`src/rtl/control_sequencer.sv`:
```
// control_sequencer: NSC-8 microcode sequencer; walks T-states and decodes datapath control words.
// Optional CTRL_EARLY_END_EN: each instruction ends after its last non-empty step instead of T4.
module control_sequencer #(
  parameter int N     = 8,
  parameter int STEPS = 5
) (
  input  logic           clk,
  input  logic           clear_n,
  input  logic [N/2-1:0] opcode,
  input  logic           carry_flag,
  input  logic           zero_flag,
  output logic [2:0]     step_out,
  output logic           pc_out,
  output logic           pc_inc,
  output logic           jump,
  output logic           mar_load,
  output logic           ram_out,
  output logic           ram_load,
  output logic           ir_load,
  output logic           ir_out,
  output logic           a_load,
  output logic           a_out,
  output logic           b_load,
  output logic           alu_out,
  output logic           alu_sub,
  output logic           flags_load,
  output logic           out_load,
  output logic           halt
);

  typedef enum logic [2:0] {T0 = 3'd0, T1 = 3'd1, T2 = 3'd2, T3 = 3'd3, T4 = 3'd4} step_e;

  localparam logic [N/2-1:0] OP_LDA = (N/2)'(4'h1);
  localparam logic [N/2-1:0] OP_ADD = (N/2)'(4'h2);
  localparam logic [N/2-1:0] OP_SUB = (N/2)'(4'h3);
  localparam logic [N/2-1:0] OP_STA = (N/2)'(4'h4);
  localparam logic [N/2-1:0] OP_LDI = (N/2)'(4'h5);
  localparam logic [N/2-1:0] OP_JMP = (N/2)'(4'h6);
  localparam logic [N/2-1:0] OP_JC  = (N/2)'(4'h7);
  localparam logic [N/2-1:0] OP_JZ  = (N/2)'(4'h8);
  localparam logic [N/2-1:0] OP_OUT = (N/2)'(4'hE);
  localparam logic [N/2-1:0] OP_HLT = (N/2)'(4'hF);

  localparam step_e LAST_STEP = step_e'(3'(STEPS - 1));

  step_e step_q, step_d;
  logic  halted_q, halted_d;
  step_e lastStep;

  always_ff @(posedge clk or negedge clear_n) begin
    if (!clear_n) begin
      step_q   <= T0;
      halted_q <= 1'b0;
    end else begin
      step_q   <= step_d;
      halted_q <= halted_d;
    end
  end

  always_comb begin
    step_d   = step_q;
    halted_d = halted_q;
    lastStep = LAST_STEP;
`ifdef CTRL_EARLY_END_EN
    case (opcode)
      OP_ADD, OP_SUB:                        lastStep = T4;
      OP_LDA, OP_STA:                        lastStep = T3;
      OP_LDI, OP_JMP, OP_JC, OP_JZ, OP_OUT:  lastStep = T2;
      OP_HLT:                                lastStep = LAST_STEP;
      default:                               lastStep = T1;
    endcase
`endif
    // HLT parks the sequencer on T2; only clear_n releases it.
    if (!halted_q) begin
      if (step_q == T2 && opcode == OP_HLT) begin
        halted_d = 1'b1;
      end else if (step_q == lastStep) begin
        step_d = T0;
      end else begin
        step_d = step_e'(step_q + 3'd1);
      end
    end
  end

  assign step_out = step_q;

  always_comb begin
    pc_out     = 1'b0;
    pc_inc     = 1'b0;
    jump       = 1'b0;
    mar_load   = 1'b0;
    ram_out    = 1'b0;
    ram_load   = 1'b0;
    ir_load    = 1'b0;
    ir_out     = 1'b0;
    a_load     = 1'b0;
    a_out      = 1'b0;
    b_load     = 1'b0;
    alu_out    = 1'b0;
    alu_sub    = 1'b0;
    flags_load = 1'b0;
    out_load   = 1'b0;
    halt       = 1'b0;
    if (halted_q) begin
      halt = 1'b1;
    end else begin
      case (step_q)
        T0: begin pc_out = 1'b1; mar_load = 1'b1; end
        T1: begin ram_out = 1'b1; ir_load = 1'b1; pc_inc = 1'b1; end
        default: begin
          // Each word keeps a single bus driver (pc/ram/ir/a/alu).
          case (opcode)
            OP_LDA: case (step_q)
              T2: begin ir_out = 1'b1; mar_load = 1'b1; end
              T3: begin ram_out = 1'b1; a_load = 1'b1; end
              default: ;
            endcase
            OP_ADD, OP_SUB: case (step_q)
              T2: begin ir_out = 1'b1; mar_load = 1'b1; end
              T3: begin ram_out = 1'b1; b_load = 1'b1; end
              T4: begin
                alu_out    = 1'b1;
                a_load     = 1'b1;
                flags_load = 1'b1;
                alu_sub    = (opcode == OP_SUB);
              end
              default: ;
            endcase
            OP_STA: case (step_q)
              T2: begin ir_out = 1'b1; mar_load = 1'b1; end
              T3: begin a_out = 1'b1; ram_load = 1'b1; end
              default: ;
            endcase
            OP_LDI: if (step_q == T2) begin ir_out = 1'b1; a_load = 1'b1; end
            OP_JMP: if (step_q == T2) begin ir_out = 1'b1; jump = 1'b1; end
            OP_JC:  if (step_q == T2 && carry_flag) begin ir_out = 1'b1; jump = 1'b1; end
            OP_JZ:  if (step_q == T2 && zero_flag) begin ir_out = 1'b1; jump = 1'b1; end
            OP_OUT: if (step_q == T2) begin a_out = 1'b1; out_load = 1'b1; end
            OP_HLT: if (step_q == T2) halt = 1'b1;
            default: ;
          endcase
        end
      endcase
    end
  end

endmodule

```
`config.mk`:
```
export PLATFORM = asap7
export DESIGN_NAME = control_sequencer
export DESIGN_NICKNAME = d
export VERILOG_FILES = /design/src/rtl/control_sequencer.sv
export SDC_FILE = /design/constraint.sdc
export NUM_CORES = 1
export LEC_CHECK = 0
export ABC_AREA = 1
export BUFFER_PORTS_ARGS = -buffer_cell BUFx2_ASAP7_75t_R
export CORE_UTILIZATION = 49
export CORNER = WC
export CTS_CLUSTER_SIZE = 8
export DETAILED_ROUTE_END_ITERATION = 7
export GPL_TIMING_DRIVEN = 0
export HOLD_SLACK_MARGIN = 5.0
export PLACE_DENSITY_LB_ADDON = 0.1
export SYNTH_ARGS = -nofsm -noshare
export SYNTH_HDL_FRONTEND = slang
export SYNTH_SLANG_ARGS = --single-unit
```
`constraint.sdc`:
```
# times in ps, capacitances in fF
create_clock -name clk -period 520 [get_ports clk]
set_clock_uncertainty 20 [all_clocks]
set_input_delay 130 -clock clk [delete_from_list [all_inputs] [get_ports clk]]
set_output_delay 130 -clock clk [all_outputs]
set_load 1 [all_outputs]
```
After elaboration in Yosys (flattened, before gate mapping)
Cells that the tools add are included.
W data, S select, Z words.
{ "totals": {"reg_bits": 4, "input_bits": 8, "wordCells": 78, "output_inout_bits": 19} }
{ "op_classes": {"n_bitwise": 2, "mux": 49, "eq_ne": 14, "n_reduce_logical": 10, "addsub": 1} }
{ "op_table": {"columns": ["operator", "count"], "rows": [
  ["$mux W1", 42],
  ["$eq A4 B3 Y1 const B", 4],
  ["$eq A4 B4 Y1 const B", 3],
  ["$pmux W1 S3", 3],
  ["$eq A4 B2 Y1 const B", 2],
  ["$eq A3 B2 Y1 const B", 2],
  ["$pmux W1 S2", 3],
  ["$reduce_or A6 Y1", 1],
  ["$eq A4 B1 Y1 const B", 1],
  ["$reduce_or A2 Y1", 2],
  ["$reduce_or A4 Y1", 1],
  ["$add A3 B1 Y3 const B", 1],
  ["$eq A3 B1 Y1 const B", 1],
  ["$eq A3 B3 Y1 const B", 1],
  ["$logic_and A1 B1 Y1", 3],
  ["$logic_not A3 Y1", 1],
  ["$mux W3", 1],
  ["$reduce_or A3 Y1", 1],
  ["$not A1 Y1", 2],
  ["$reduce_and A2 Y1", 1]
]} }

Depth between registers and ports, before layout
Gate-level depths: netlist (run 1).
{ "logic_depth": {"ltp_word": 6, "mapped_depth": 7} }

Least setup slack after synthesis (run 1)
Ideal clock, no wire load.
{ "synth_path": {"kind": "register to output", "start": "register step_q[2], in the netlist step_out[2]", "end": "output port flags_load", "stages_incl_launch_ff": 6, "n_path_buf": 1, "path_slack_ps": 77.9, "required_ps": 370.0, "t_arrival_ps": 292.1, "path_cell_list": "DFFASRHQNx1 -> INVx2 -> AND3x1 -> NAND2x1 -> INVx1 -> BUFx2"} }
{ "synth_via": {"elab_chain_cells": 5, "word_cells_on_any_way": 8} }
{ "synth_rtl": {"columns": ["item", "line_no", "text"], "rows": [
  ["from (decl)", "46", "step_e step_q, step_d;"],
  ["from (signal assigned)", "55", "step_q <= step_d;"],
  ["$eq A3 B3 Y1", null, null],
  ["$mux W1 (2 in series)", null, null],
  ["$mux W1 (*) (2 in series)", null, null],
  ["to (decl)", "26", "output logic flags_load,"]
]} }
Mark *: on every way between the ends. The rest lies on a longest branch, timed or not.

Worst setup path in the final report (run 1)
{ "layout_path": {"start": "input port opcode[1]", "end": "output port a_out"} }
{ "layout_via": {"elab_chain_cells": 4, "word_cells_on_any_way": 5} }
{ "layout_rtl": {"columns": ["item", "line_no", "text"], "rows": [
  ["from (decl)", "9", "input logic [N/2-1:0] opcode,"],
  ["$eq A4 B4 Y1 or $eq A4 B3 Y1 (tied branches)", "112", "case (opcode)"],
  ["$pmux W1 S2 (*)", "112", null],
  ["$mux W1 (*)", "107", "case (step_q)"],
  ["$mux W1 (*)", "104", "if (halted_q) begin"],
  ["to (decl)", "22", "output logic a_out,"]
]} }
Marked as above.

==> impl_metrics.ini, run 1 <==
[flow_run]
max-cap-violations = 0

[synth]
syn-mean-instance-area_sq_um = 0.1124
synth_cell_type_count = 22
seq_area_frac_synth_pct = 16.46
synth.top_cells.by_area = DFFASRHQNx1_ASAP7_75t_R 16%, NOR2x1_ASAP7_75t_R 10%, NAND2x1_ASAP7_75t_R 9.5%
yosys.area.top_type_share_pct = 16.46
synthDominantAreaCellType = DFFASRHQNx1_ASAP7_75t_R
synth_warnings = 1
ys_ff_latch = 4
syn_inst = 82
syn_area_sq_um = 9.215

[route]
avgRoutedWirePerCell_um = 1.245
drt-initial-drc-count = 26
drc_errors = 0
wl_m2_um = 75
drt-pass1-iter-count = 2
detail_route.wirelength_um = 183
route.vias.total = 771
drt.antenna.violating_nets = 0
vias_per_cell = 5.245
routed-wl-m3_um = 82
route.m4.wl_um = 14
highest-signal-layer = M5

[die]
floorplan.initialDensity_pct = 53.34
floorplan.core_area_sq_um = 17.28
floorplan.die_area_sq_um = 40.14
io_pins = 27
fp.dieH_um = 6.336
floorplan.die.width_um = 6.336
floorplan.rows = 15

[global_routing]
grt_max_degree = 8
grt_first_pass_wirelength_um = 298
grt.total_usage_pct = 5.708
grt-ovfl-total = 0
grt_pass1_vias = 717

[clocking]
clk_path_buf_depth = 2
cts.hold.buffers_added = 0
cts_inserted_buffers = 3
clock_latency_ps = 50
path_clk_slew_ps = 15
clock_sinks = 4
clockRootBuffer = BUFx2_ASAP7_75t_R
cts_tree = done
cts_htree_levels = 1

[setup_path]
r2r.worst_path.cells = 7
path_class = input port to output pin
setup.worst_path.end_class = output pin
worstPathArrival_ps = 360
start_kind = input port
cp.required_ps = 370
cp_max_fo = 6

[finish]
area_delta_synth_final_pct = 37.49
fin_nets = 127
drive_above_1_share_pct = 47.01
antennaDiodeCount = 0

[timing]
min_period_ps = 510.2
unrepaired_setup_endpoints_after_global_routing = no
fin_setup_tns_ps = 0
slew_viol_final = 0
max_clock_freq_mhz = 1960
report.final.hold_viol_count = 0
tightest_pin_transition_ps = 78.16
setup_viol = 0
period_share_pct = 98.11
timing.slew.headroom_pct = 75.58

[place]
gp_routability_congestion = 0.4877
detailedPlacementHpwl_um = 160.5
buffer_ports.inserted = 26

[min_path]
worstHoldPathType = input port to asynchronous set/reset pin

[pwr]
power.ir.vdd_worst_v = 0.0006150
power.density_mw_per_mm2 = 1350
overall_power_of_the_completed_layout_uw = 17.10
leakage_nw = 195.8

[run_status]
outcome = completed
## repair_timing
action / in CTS / in global routing
pin swaps: 0 / 2
endpoints found under the hold margin: 0 / 0
resized for setup: 0 / 1
setup endpoints to repair: 2 / 1
setup buffers: 1 / 2
## state kept, by name (all words and copies together), names as in the netlist
register and flops:
step_out 3, halted_q 1
## stage by stage
step	hold WS (ps)	util, %	setup WS [ps]	instance area, sq um	std cells
2_1_floorplan	81.75	-	77.88	9.346	85
3_3_place_gp	96.08	70.13	6.482	12.12	141
3_5_place_dp	96.97	70.13	5.173	12.12	141
4_1_cts	53.08	72.24	4.989	12.48	145
5_1_grt	51.86	73.33	0.7335	12.67	147
6_report	52.59	73.33	9.817	12.67	147
## power breakdown
group	internal, mW	switching (mW)	total, mW
sequential	0.00560	0	0.00561
combinational	0.00132	0.00283	0.00433
clock	0.00451	0.00265	0.00716
## cells in the mapped netlist
| master | number |
|---|---|
| AND3x4_ASAP7_75t_R | 1 |
| BUFx12f_ASAP7_75t_R | 2 |
| AND3x1_ASAP7_75t_R | 6 |
| AOI21x1_ASAP7_75t_R | 6 |
| OR2x2_ASAP7_75t_R | 1 |
| NAND2x1_ASAP7_75t_R | 10 |
| NOR2x2_ASAP7_75t_R | 2 |
| INVx5_ASAP7_75t_R | 1 |
| NOR2x1_ASAP7_75t_R | 11 |
| INVx2_ASAP7_75t_R | 2 |
| AO21x1_ASAP7_75t_R | 2 |
| TIEHIx1_ASAP7_75t_R | 1 |
| INVx1_ASAP7_75t_R | 10 |
| BUFx2_ASAP7_75t_R | 3 |
| DFFASRHQNx1_ASAP7_75t_R | 4 |
| XOR2x2_ASAP7_75t_R | 1 |
| AND2x2_ASAP7_75t_R | 4 |
| NAND3x1_ASAP7_75t_R | 2 |
| OAI21x1_ASAP7_75t_R | 6 |
| INVx8_ASAP7_75t_R | 1 |
| NAND2x2_ASAP7_75t_R | 4 |
| OR3x1_ASAP7_75t_R | 2 |
## routing by layer
| metal | vias to the layer above | global-route usage (%) |
|---|---|---|
| M1 | 317 | - |
| M2 | 397 | 12.95 |
| M3 | 44 | 10.40 |
| M4 | 13 | 1.959 |
| M5 | 0 | 2.740 |
| M6 | 0 | 0 |
| M7 | - | 0 |
## area by class of cell
cell class,instances,area (sq um)
well taps,30,0.8748
repair buffers,29,2.216
multi-input cells,58,6.109
inverters,14,0.8165
clock buffers,3,0.2187
fillers,120,4.607
flip-flops and latches,4,1.516
plain buffers,5,0.7436
tie cells,4,0.1750
## path summary, 6_finish.rpt
check                                              from                       to  slack, ps
worst max-delay path                          opcode[1]                    a_out         10
worst min-delay path                            clear_n  step_out[0]$_DFFE_PN0P_         53
worst max register to register  step_out[0]$_DFFE_PN0P_  step_out[1]$_DFFE_PN0P_        199
worst min register to register  step_out[0]$_DFFE_PN0P_  step_out[0]$_DFFE_PN0P_         97
max in group asynchronous                       clear_n  step_out[1]$_DFFE_PN0P_        412
min in group clk                step_out[0]$_DFFE_PN0P_  step_out[0]$_DFFE_PN0P_         97
## critical path, stage by stage
cell	delay, ps
BUFx2_ASAP7_75t_R	40
INVx2_ASAP7_75t_R	22
NAND2x1_ASAP7_75t_R	36
NOR2x1_ASAP7_75t_R	29
AND2x2_ASAP7_75t_R	39
OR2x2_ASAP7_75t_R	35
BUFx2_ASAP7_75t_R	29
## cells in the final DEF, fill, tap and decap left out, types with 3 or more instances in the layout
master,instances
BUFx2_ASAP7_75t_R,32
NOR2x1_ASAP7_75t_R,11
NAND2x1_ASAP7_75t_R,10
INVx1_ASAP7_75t_R,9
OAI21x1_ASAP7_75t_R,6
AND3x1_ASAP7_75t_R,6
AOI21x1_ASAP7_75t_R,6
NAND2x2_ASAP7_75t_R,4
AND2x2_ASAP7_75t_R,4
DFFASRHQNx1_ASAP7_75t_R,4
TIEHIx1_ASAP7_75t_R,4
INVx2_ASAP7_75t_R,3
## kinds of logic after synthesis
| family | count (synthesis) | synth area share [%] |
|---|---|---|
| XOR/XNOR | 1 | 1.741 |
| AND/OR/NAND/NOR | 43 | 47.47 |
| buffers and inverters | 19 | 16.77 |
| other | 1 | 0.4747 |
| AO/OA/AOI/OAI | 14 | 17.09 |
| flip-flops | 4 | 16.46 |
No activity file was read; power rests on OpenSTA's default activity.
==> run 2, diff against run 1 <==
--- a/config.mk
+++ b/config.mk
@@ -14,6 +14,7 @@
 export GPL_TIMING_DRIVEN = 0
 export HOLD_SLACK_MARGIN = 5.0
 export PLACE_DENSITY_LB_ADDON = 0.1
+export RECOVER_POWER = 25
 export SYNTH_ARGS = -nofsm -noshare
 export SYNTH_HDL_FRONTEND = slang
 export SYNTH_SLANG_ARGS = --single-unit
==> run 2 against run 1 <==
  * First-iteration DRC count unchanged
  * Sequential power about the same
  * Register-to-register slack about the same
  * Hold slack unchanged
  * Non-clock buffer count unchanged
  * Wire length unchanged
  * Critical endpoint unchanged
==> impl_metrics.ini, run 2 (synthesized netlist as in run 1, its figures left out) <==
[run_status]
outcome = completed

[timing]
period_share_pct = 97.96
unrepaired_setup_endpoints_after_global_routing = no
timing.slew.headroom_pct = 75.58
fin_setup_tns_ps = 0
fin_worst_hold_slack_ps = 52.59
max_clock_freq_mhz = 1963
report.final.hold_viol_count = 0
min_period_ps = 509.4
setup_viol = 0
tightest_pin_transition_ps = 78.16
slew_viol_final = 0
worst_slack_ps = 10.60

[die]
fp.dieH_um = 6.336
floorplan.die_area_sq_um = 40.14
io_pins = 27
floorplan.rows = 15
floorplan.core_area_sq_um = 17.28
floorplan.die.width_um = 6.336
floorplan.initialDensity_pct = 53.34

[setup_path]
path_class = flip-flop to output pin
critical_path.reg2reg.startpoint = step_out[0]$_DFFE_PN0P_
critical_path.startpoint = step_out[0]$_DFFE_PN0P_
cp_max_fo = 6
worstPathArrival_ps = 359
cp.required_ps = 370
setup.worst_path.end_class = output pin
start_kind = flip-flop

[clocking]
clock_sinks = 4
cts_inserted_buffers = 3
cts_htree_levels = 1
clk_path_buf_depth = 2
cts_tree = done
path_clk_slew_ps = 15
clockRootBuffer = BUFx2_ASAP7_75t_R
clock_latency_ps = 50

[finish]
area_delta_synth_final_pct = 36.86
area.sequential_sq_um = 1.516
fin_nets = 127
final_common_cell = BUFx2_ASAP7_75t_R
mostFrequentLayoutCells = 32 x BUFx2_ASAP7_75t_R, 11 x NAND2x1_ASAP7_75t_R, 11 x NOR2x1_ASAP7_75t_R, 9 x INVx1_ASAP7_75t_R
drive_above_1_share_pct = 46.15
antennaDiodeCount = 0
share_of_the_core_filled_with_cells_pct = 73.00
max_ffs_per_register = 3
layoutNonFillerInstCount = 147
fillCellCount = 120
multi_input_comb_area_sq_um = 6.051
finish.instance_area_sq_um = 12.61

[global_routing]
grt.total_usage_pct = 5.708
grt-ovfl-total = 0
grt_pass1_vias = 717
grt_first_pass_wirelength_um = 298
grt_max_degree = 8

[flow_run]
max-cap-violations = 0

[place]
dp_slack_ps = 5.173
gp_routability_congestion = 0.4877
postPlaceCellArea_sq_um = 12.12
buffer_ports.inserted = 26
place.detailed.instances = 141
detailedPlacementHpwl_um = 160.5

[route]
vias_per_cell = 5.238
drc_errors = 0
drt-pass1-iter-count = 2
detail_route.wirelength_um = 183
route.vias.total = 770
drt.antenna.violating_nets = 0
drt-initial-drc-count = 26
avgRoutedWirePerCell_um = 1.245

[pwr]
overall_power_of_the_completed_layout_uw = 17.00
power.ir.vdd_worst_v = 0.0006149
leakage_nw = 195.3
power.density_mw_per_mm2 = 1348

[min_path]
worstHoldPathType = input port to asynchronous set/reset pin
run 2: timing repair:
item	in CTS	in global routing
pin swaps	0	2
endpoints found under the setup margin	2	1
hold buffers	0	0
resized for setup	0	1
gates cloned	0	0
setup buffers	1	2
run 2: worst max-delay path, cell delays in order (launching register included):
cell and delay (ps):
DFFASRHQNx1_ASAP7_75t_R 101, BUFx12f_ASAP7_75t_R 41, AND3x4_ASAP7_75t_R 48, NAND2x2_ASAP7_75t_R 32
NOR2x2_ASAP7_75t_R 20, OR2x2_ASAP7_75t_R 35, BUFx2_ASAP7_75t_R 29
run 2: path summary, 6_finish.rpt:
path | slack (ps) | to | depth (start not counted)
max in group asynchronous | 412 | step_out[1]$_DFFE_PN0P_ | 1
worst max register to register | 199 | step_out[1]$_DFFE_PN0P_ | 7
worst max-delay path | 11 | a_out | 6
min in group clk | 97 | step_out[0]$_DFFE_PN0P_ | 2
worst min-delay path | 53 | step_out[0]$_DFFE_PN0P_ | 1
worst min register to register | 97 | step_out[0]$_DFFE_PN0P_ | 2
run 2: routing by layer:
metal	global-route usage (%)	vias to the layer above	part of all wire [%]	wire, um
M1	-	317	-	-
M2	12.95	394	40	74
M3	10.40	46	45	82
M4	1.959	13	7.7	14
M5	2.740	0	6.0	11
M6	0	0	0	0
M7	0	-	0	0
run 2: layout make-up:
type / count / share of cell area, %
multi-input cells: 58 / 47.98
repair buffers: 29 / 17.57
flip-flops and latches: 4 / 12.02
well taps: 30 / 6.936
inverters: 14 / 6.474
plain buffers: 5 / 5.896
clock buffers: 3 / 1.734
tie cells: 4 / 1.387
run 2: power by group:
group          leakage, nW  switching, mW  internal (mW)  total (mW)
combinational          181        0.00275        0.00129     0.00422
clock                 2.83        0.00265        0.00451     0.00716
sequential            11.1              0        0.00560     0.00561
==> run 3, diff against run 2 <==
--- a/config.mk
+++ b/config.mk
@@ -7,7 +7,7 @@
 export LEC_CHECK = 0
 export ABC_AREA = 1
 export BUFFER_PORTS_ARGS = -buffer_cell BUFx2_ASAP7_75t_R
-export CORE_UTILIZATION = 49
+export CORE_UTILIZATION = 50
 export CORNER = WC
 export CTS_CLUSTER_SIZE = 8
 export DETAILED_ROUTE_END_ITERATION = 7
==> constraint.sdc (replaced) <==
# times in ps, capacitances in fF
create_clock -name clk -period 650 [get_ports clk]
set_clock_uncertainty 20 [all_clocks]
set_input_delay 162.5 -clock clk [delete_from_list [all_inputs] [get_ports clk]]
set_output_delay 162.5 -clock clk [all_outputs]
set_load 1 [all_outputs]
==> run 3 against run 2 <==
  * Hold slack improved by 33 ps
  * Critical path depth increased by 1
  * Count of clock-buffer cells in the layout unchanged
  * Global-route usage about the same
  * Core utilization decreased by 1.6 points
  * Worst setup slack improved by 59 ps
  * Flip-flop and latch count unchanged
  * Power decreased by 19%
  * Non-clock buffer count decreased by 3
  * Via count decreased by 2.7%
  * Combinational power decreased by 18%
  * Clock power decreased by 20%
  * Critical path type is now input port to output pin
  * Largest cell class unchanged
==> impl_metrics.ini, run 3 (synthesized netlist as in run 1, its figures left out) <==
[clocking]
clock_sinks = 4
cts.hold.buffers_added = 0
cts_htree_levels = 1
clock_latency_ps = 50
clk_path_buf_depth = 2
path_clk_slew_ps = 15
cts_inserted_buffers = 3
cts_setup_buffers = 0
post_cts_resize_count = 0
clockRootBuffer = BUFx2_ASAP7_75t_R
cts_tree = done

[finish]
area_delta_synth_final_pct = 33.85
drive_above_1_share_pct = 44.74
max_ffs_per_register = 3
layoutNonFillerInstCount = 144
multi_input_comb_area_sq_um = 6.109
antennaDiodeCount = 0
final_common_cell = BUFx2_ASAP7_75t_R
area.sequential_sq_um = 1.516
fillCellCount = 116
mostFrequentLayoutCells = 32 x BUFx2_ASAP7_75t_R, 11 x NOR2x1_ASAP7_75t_R, 10 x INVx1_ASAP7_75t_R, 10 x NAND2x1_ASAP7_75t_R
fin_nets = 124

[pwr]
p_comb_share_pct = 25.4
p_sw_uw = 4.372
leakage_nw = 184.1
p_int_uw = 9.140
share_seq_of_total_power_pct = 32.8
power.ir.vdd_worst_v = 0.0004594
power.density_mw_per_mm2 = 1110
netSwitchingFraction_pct = 31.92
clock_power_share_pct = 41.8

[global_routing]
grt_max_degree = 8
grt_first_pass_wirelength_um = 296
grt_pass1_vias = 713
grt-ovfl-total = 0
grt.total_usage_pct = 5.675

[die]
floorplan.die_area_sq_um = 39.59
io_pins = 27
floorplan.rows = 15
floorplan.core_area_sq_um = 17.28
floorplan.initialDensity_pct = 53.34
fp.dieH_um = 6.292
floorplan.die.width_um = 6.292

[setup_path]
internal_reg_to_reg_setup_slack_ps = 327
start_kind = input port
cp_max_fo = 6
path_class = input port to output pin
timing.rr.end = step_out[1]$_DFFE_PN0P_
r2r.worst_path.cells = 7
cp.required_ps = 468
worstPathArrival_ps = 398
cp-endpoint = a_out
critical_path.startpoint = opcode[1]
setup.worst_path.end_class = output pin
critical_path.reg2reg.startpoint = step_out[0]$_DFFE_PN0P_

[min_path]
worstHoldPathType = input port to asynchronous set/reset pin

[timing]
unrepaired_setup_endpoints_after_global_routing = no
fin_setup_tns_ps = 0
setup_viol = 0
timing.slew.headroom_pct = 65.11
report.final.hold_viol_count = 0
min_period_ps = 580.5
period_share_pct = 89.31
tightest_pin_transition_ps = 111.6
max_clock_freq_mhz = 1723
slew_viol_final = 0

[route]
drt.antenna.violating_nets = 0
drt-pass1-iter-count = 2
vias_per_cell = 5.201
drt-initial-drc-count = 19
route.vias.total = 749
drc_errors = 0
detail_route.wirelength_um = 178
avgRoutedWirePerCell_um = 1.236

[place]
gp_routability_congestion = 0.4820
buffer_ports.inserted = 26
place.detailed.instances = 141
detailedPlacementHpwl_um = 163.2

[run_status]
outcome = completed

[flow_run]
max-cap-violations = 0
-- run 3: routing by layer --
metal  part of all wire [%]  routed length [um]  vias to the layer above  global-route usage [%]
M1                        -                   -                      311                       -
M2                       39                  69                      381                   12.30
M3                       46                  82                       44                   10.71
M4                      9.6                  17                       13                   2.371
M5                      5.1                   9                        0                   2.318
M6                        0                   0                        0                       0
M7                        0                   0                        -                       0
-- run 3: power groups by stage --
stage                     Clock (mW)  Combinational [mW]  Sequential (mW)
after CTS                    0.00577             0.00346          0.00449
after global routing         0.00612             0.00363          0.00449
final                        0.00572             0.00348          0.00449
after global placement             0             0.00337          0.00457
after floorplan                    0             0.00206          0.00457
after detailed placement           0             0.00345          0.00457
-- run 3: metrics by stage --
step	instance area (sq um)	setup slack (ps)	total power [mW]	hold slack (ps)	utilization, %
2_1_floorplan	9.346	157.5	0.006626	94.17	-
3_3_place_gp	12.12	71.99	0.007941	96.08	70.13
3_5_place_dp	12.12	70.32	0.008020	96.94	70.13
4_1_cts	12.33	69.88	0.01372	85.60	71.39
5_1_grt	12.33	59.89	0.01424	84.35	71.39
6_report	12.33	69.46	0.01370	85.35	71.39
-- run 3: how the worst min path moves through the flow --
stage | start | to | slack, ps | cells after the start
2_1_floorplan | step_out[0]$_DFFE_PN0P_ | step_out[0]$_DFFE_PN0P_ | 94 | 2
3_3_place_gp | step_out[0]$_DFFE_PN0P_ | step_out[0]$_DFFE_PN0P_ | 96 | 2
3_5_place_dp | step_out[0]$_DFFE_PN0P_ | step_out[0]$_DFFE_PN0P_ | 97 | 2
4_1_cts | clear_n | step_out[0]$_DFFE_PN0P_ | 86 | 1
5_1_grt | clear_n | step_out[0]$_DFFE_PN0P_ | 84 | 1
6_report | clear_n | step_out[0]$_DFFE_PN0P_ | 85 | 1
-- run 3: cell type report --
| class | count | share of cell area, % |
|---|---|---|
| inverters | 14 | 6.501 |
| clock buffers | 3 | 1.773 |
| plain buffers | 5 | 6.028 |
| flip-flops and latches | 4 | 12.29 |
| tie cells | 4 | 1.418 |
| well taps | 30 | 7.092 |
| repair buffers | 26 | 15.37 |
| multi-input cells | 58 | 49.53 |
-- run 3: worst max-delay path, stage by stage --
cell	delay, ps
BUFx2_ASAP7_75t_R	37
INVx1_ASAP7_75t_R	28
NAND2x1_ASAP7_75t_R	36
NOR2x1_ASAP7_75t_R	29
AND2x2_ASAP7_75t_R	39
OR2x2_ASAP7_75t_R	35
BUFx2_ASAP7_75t_R	29
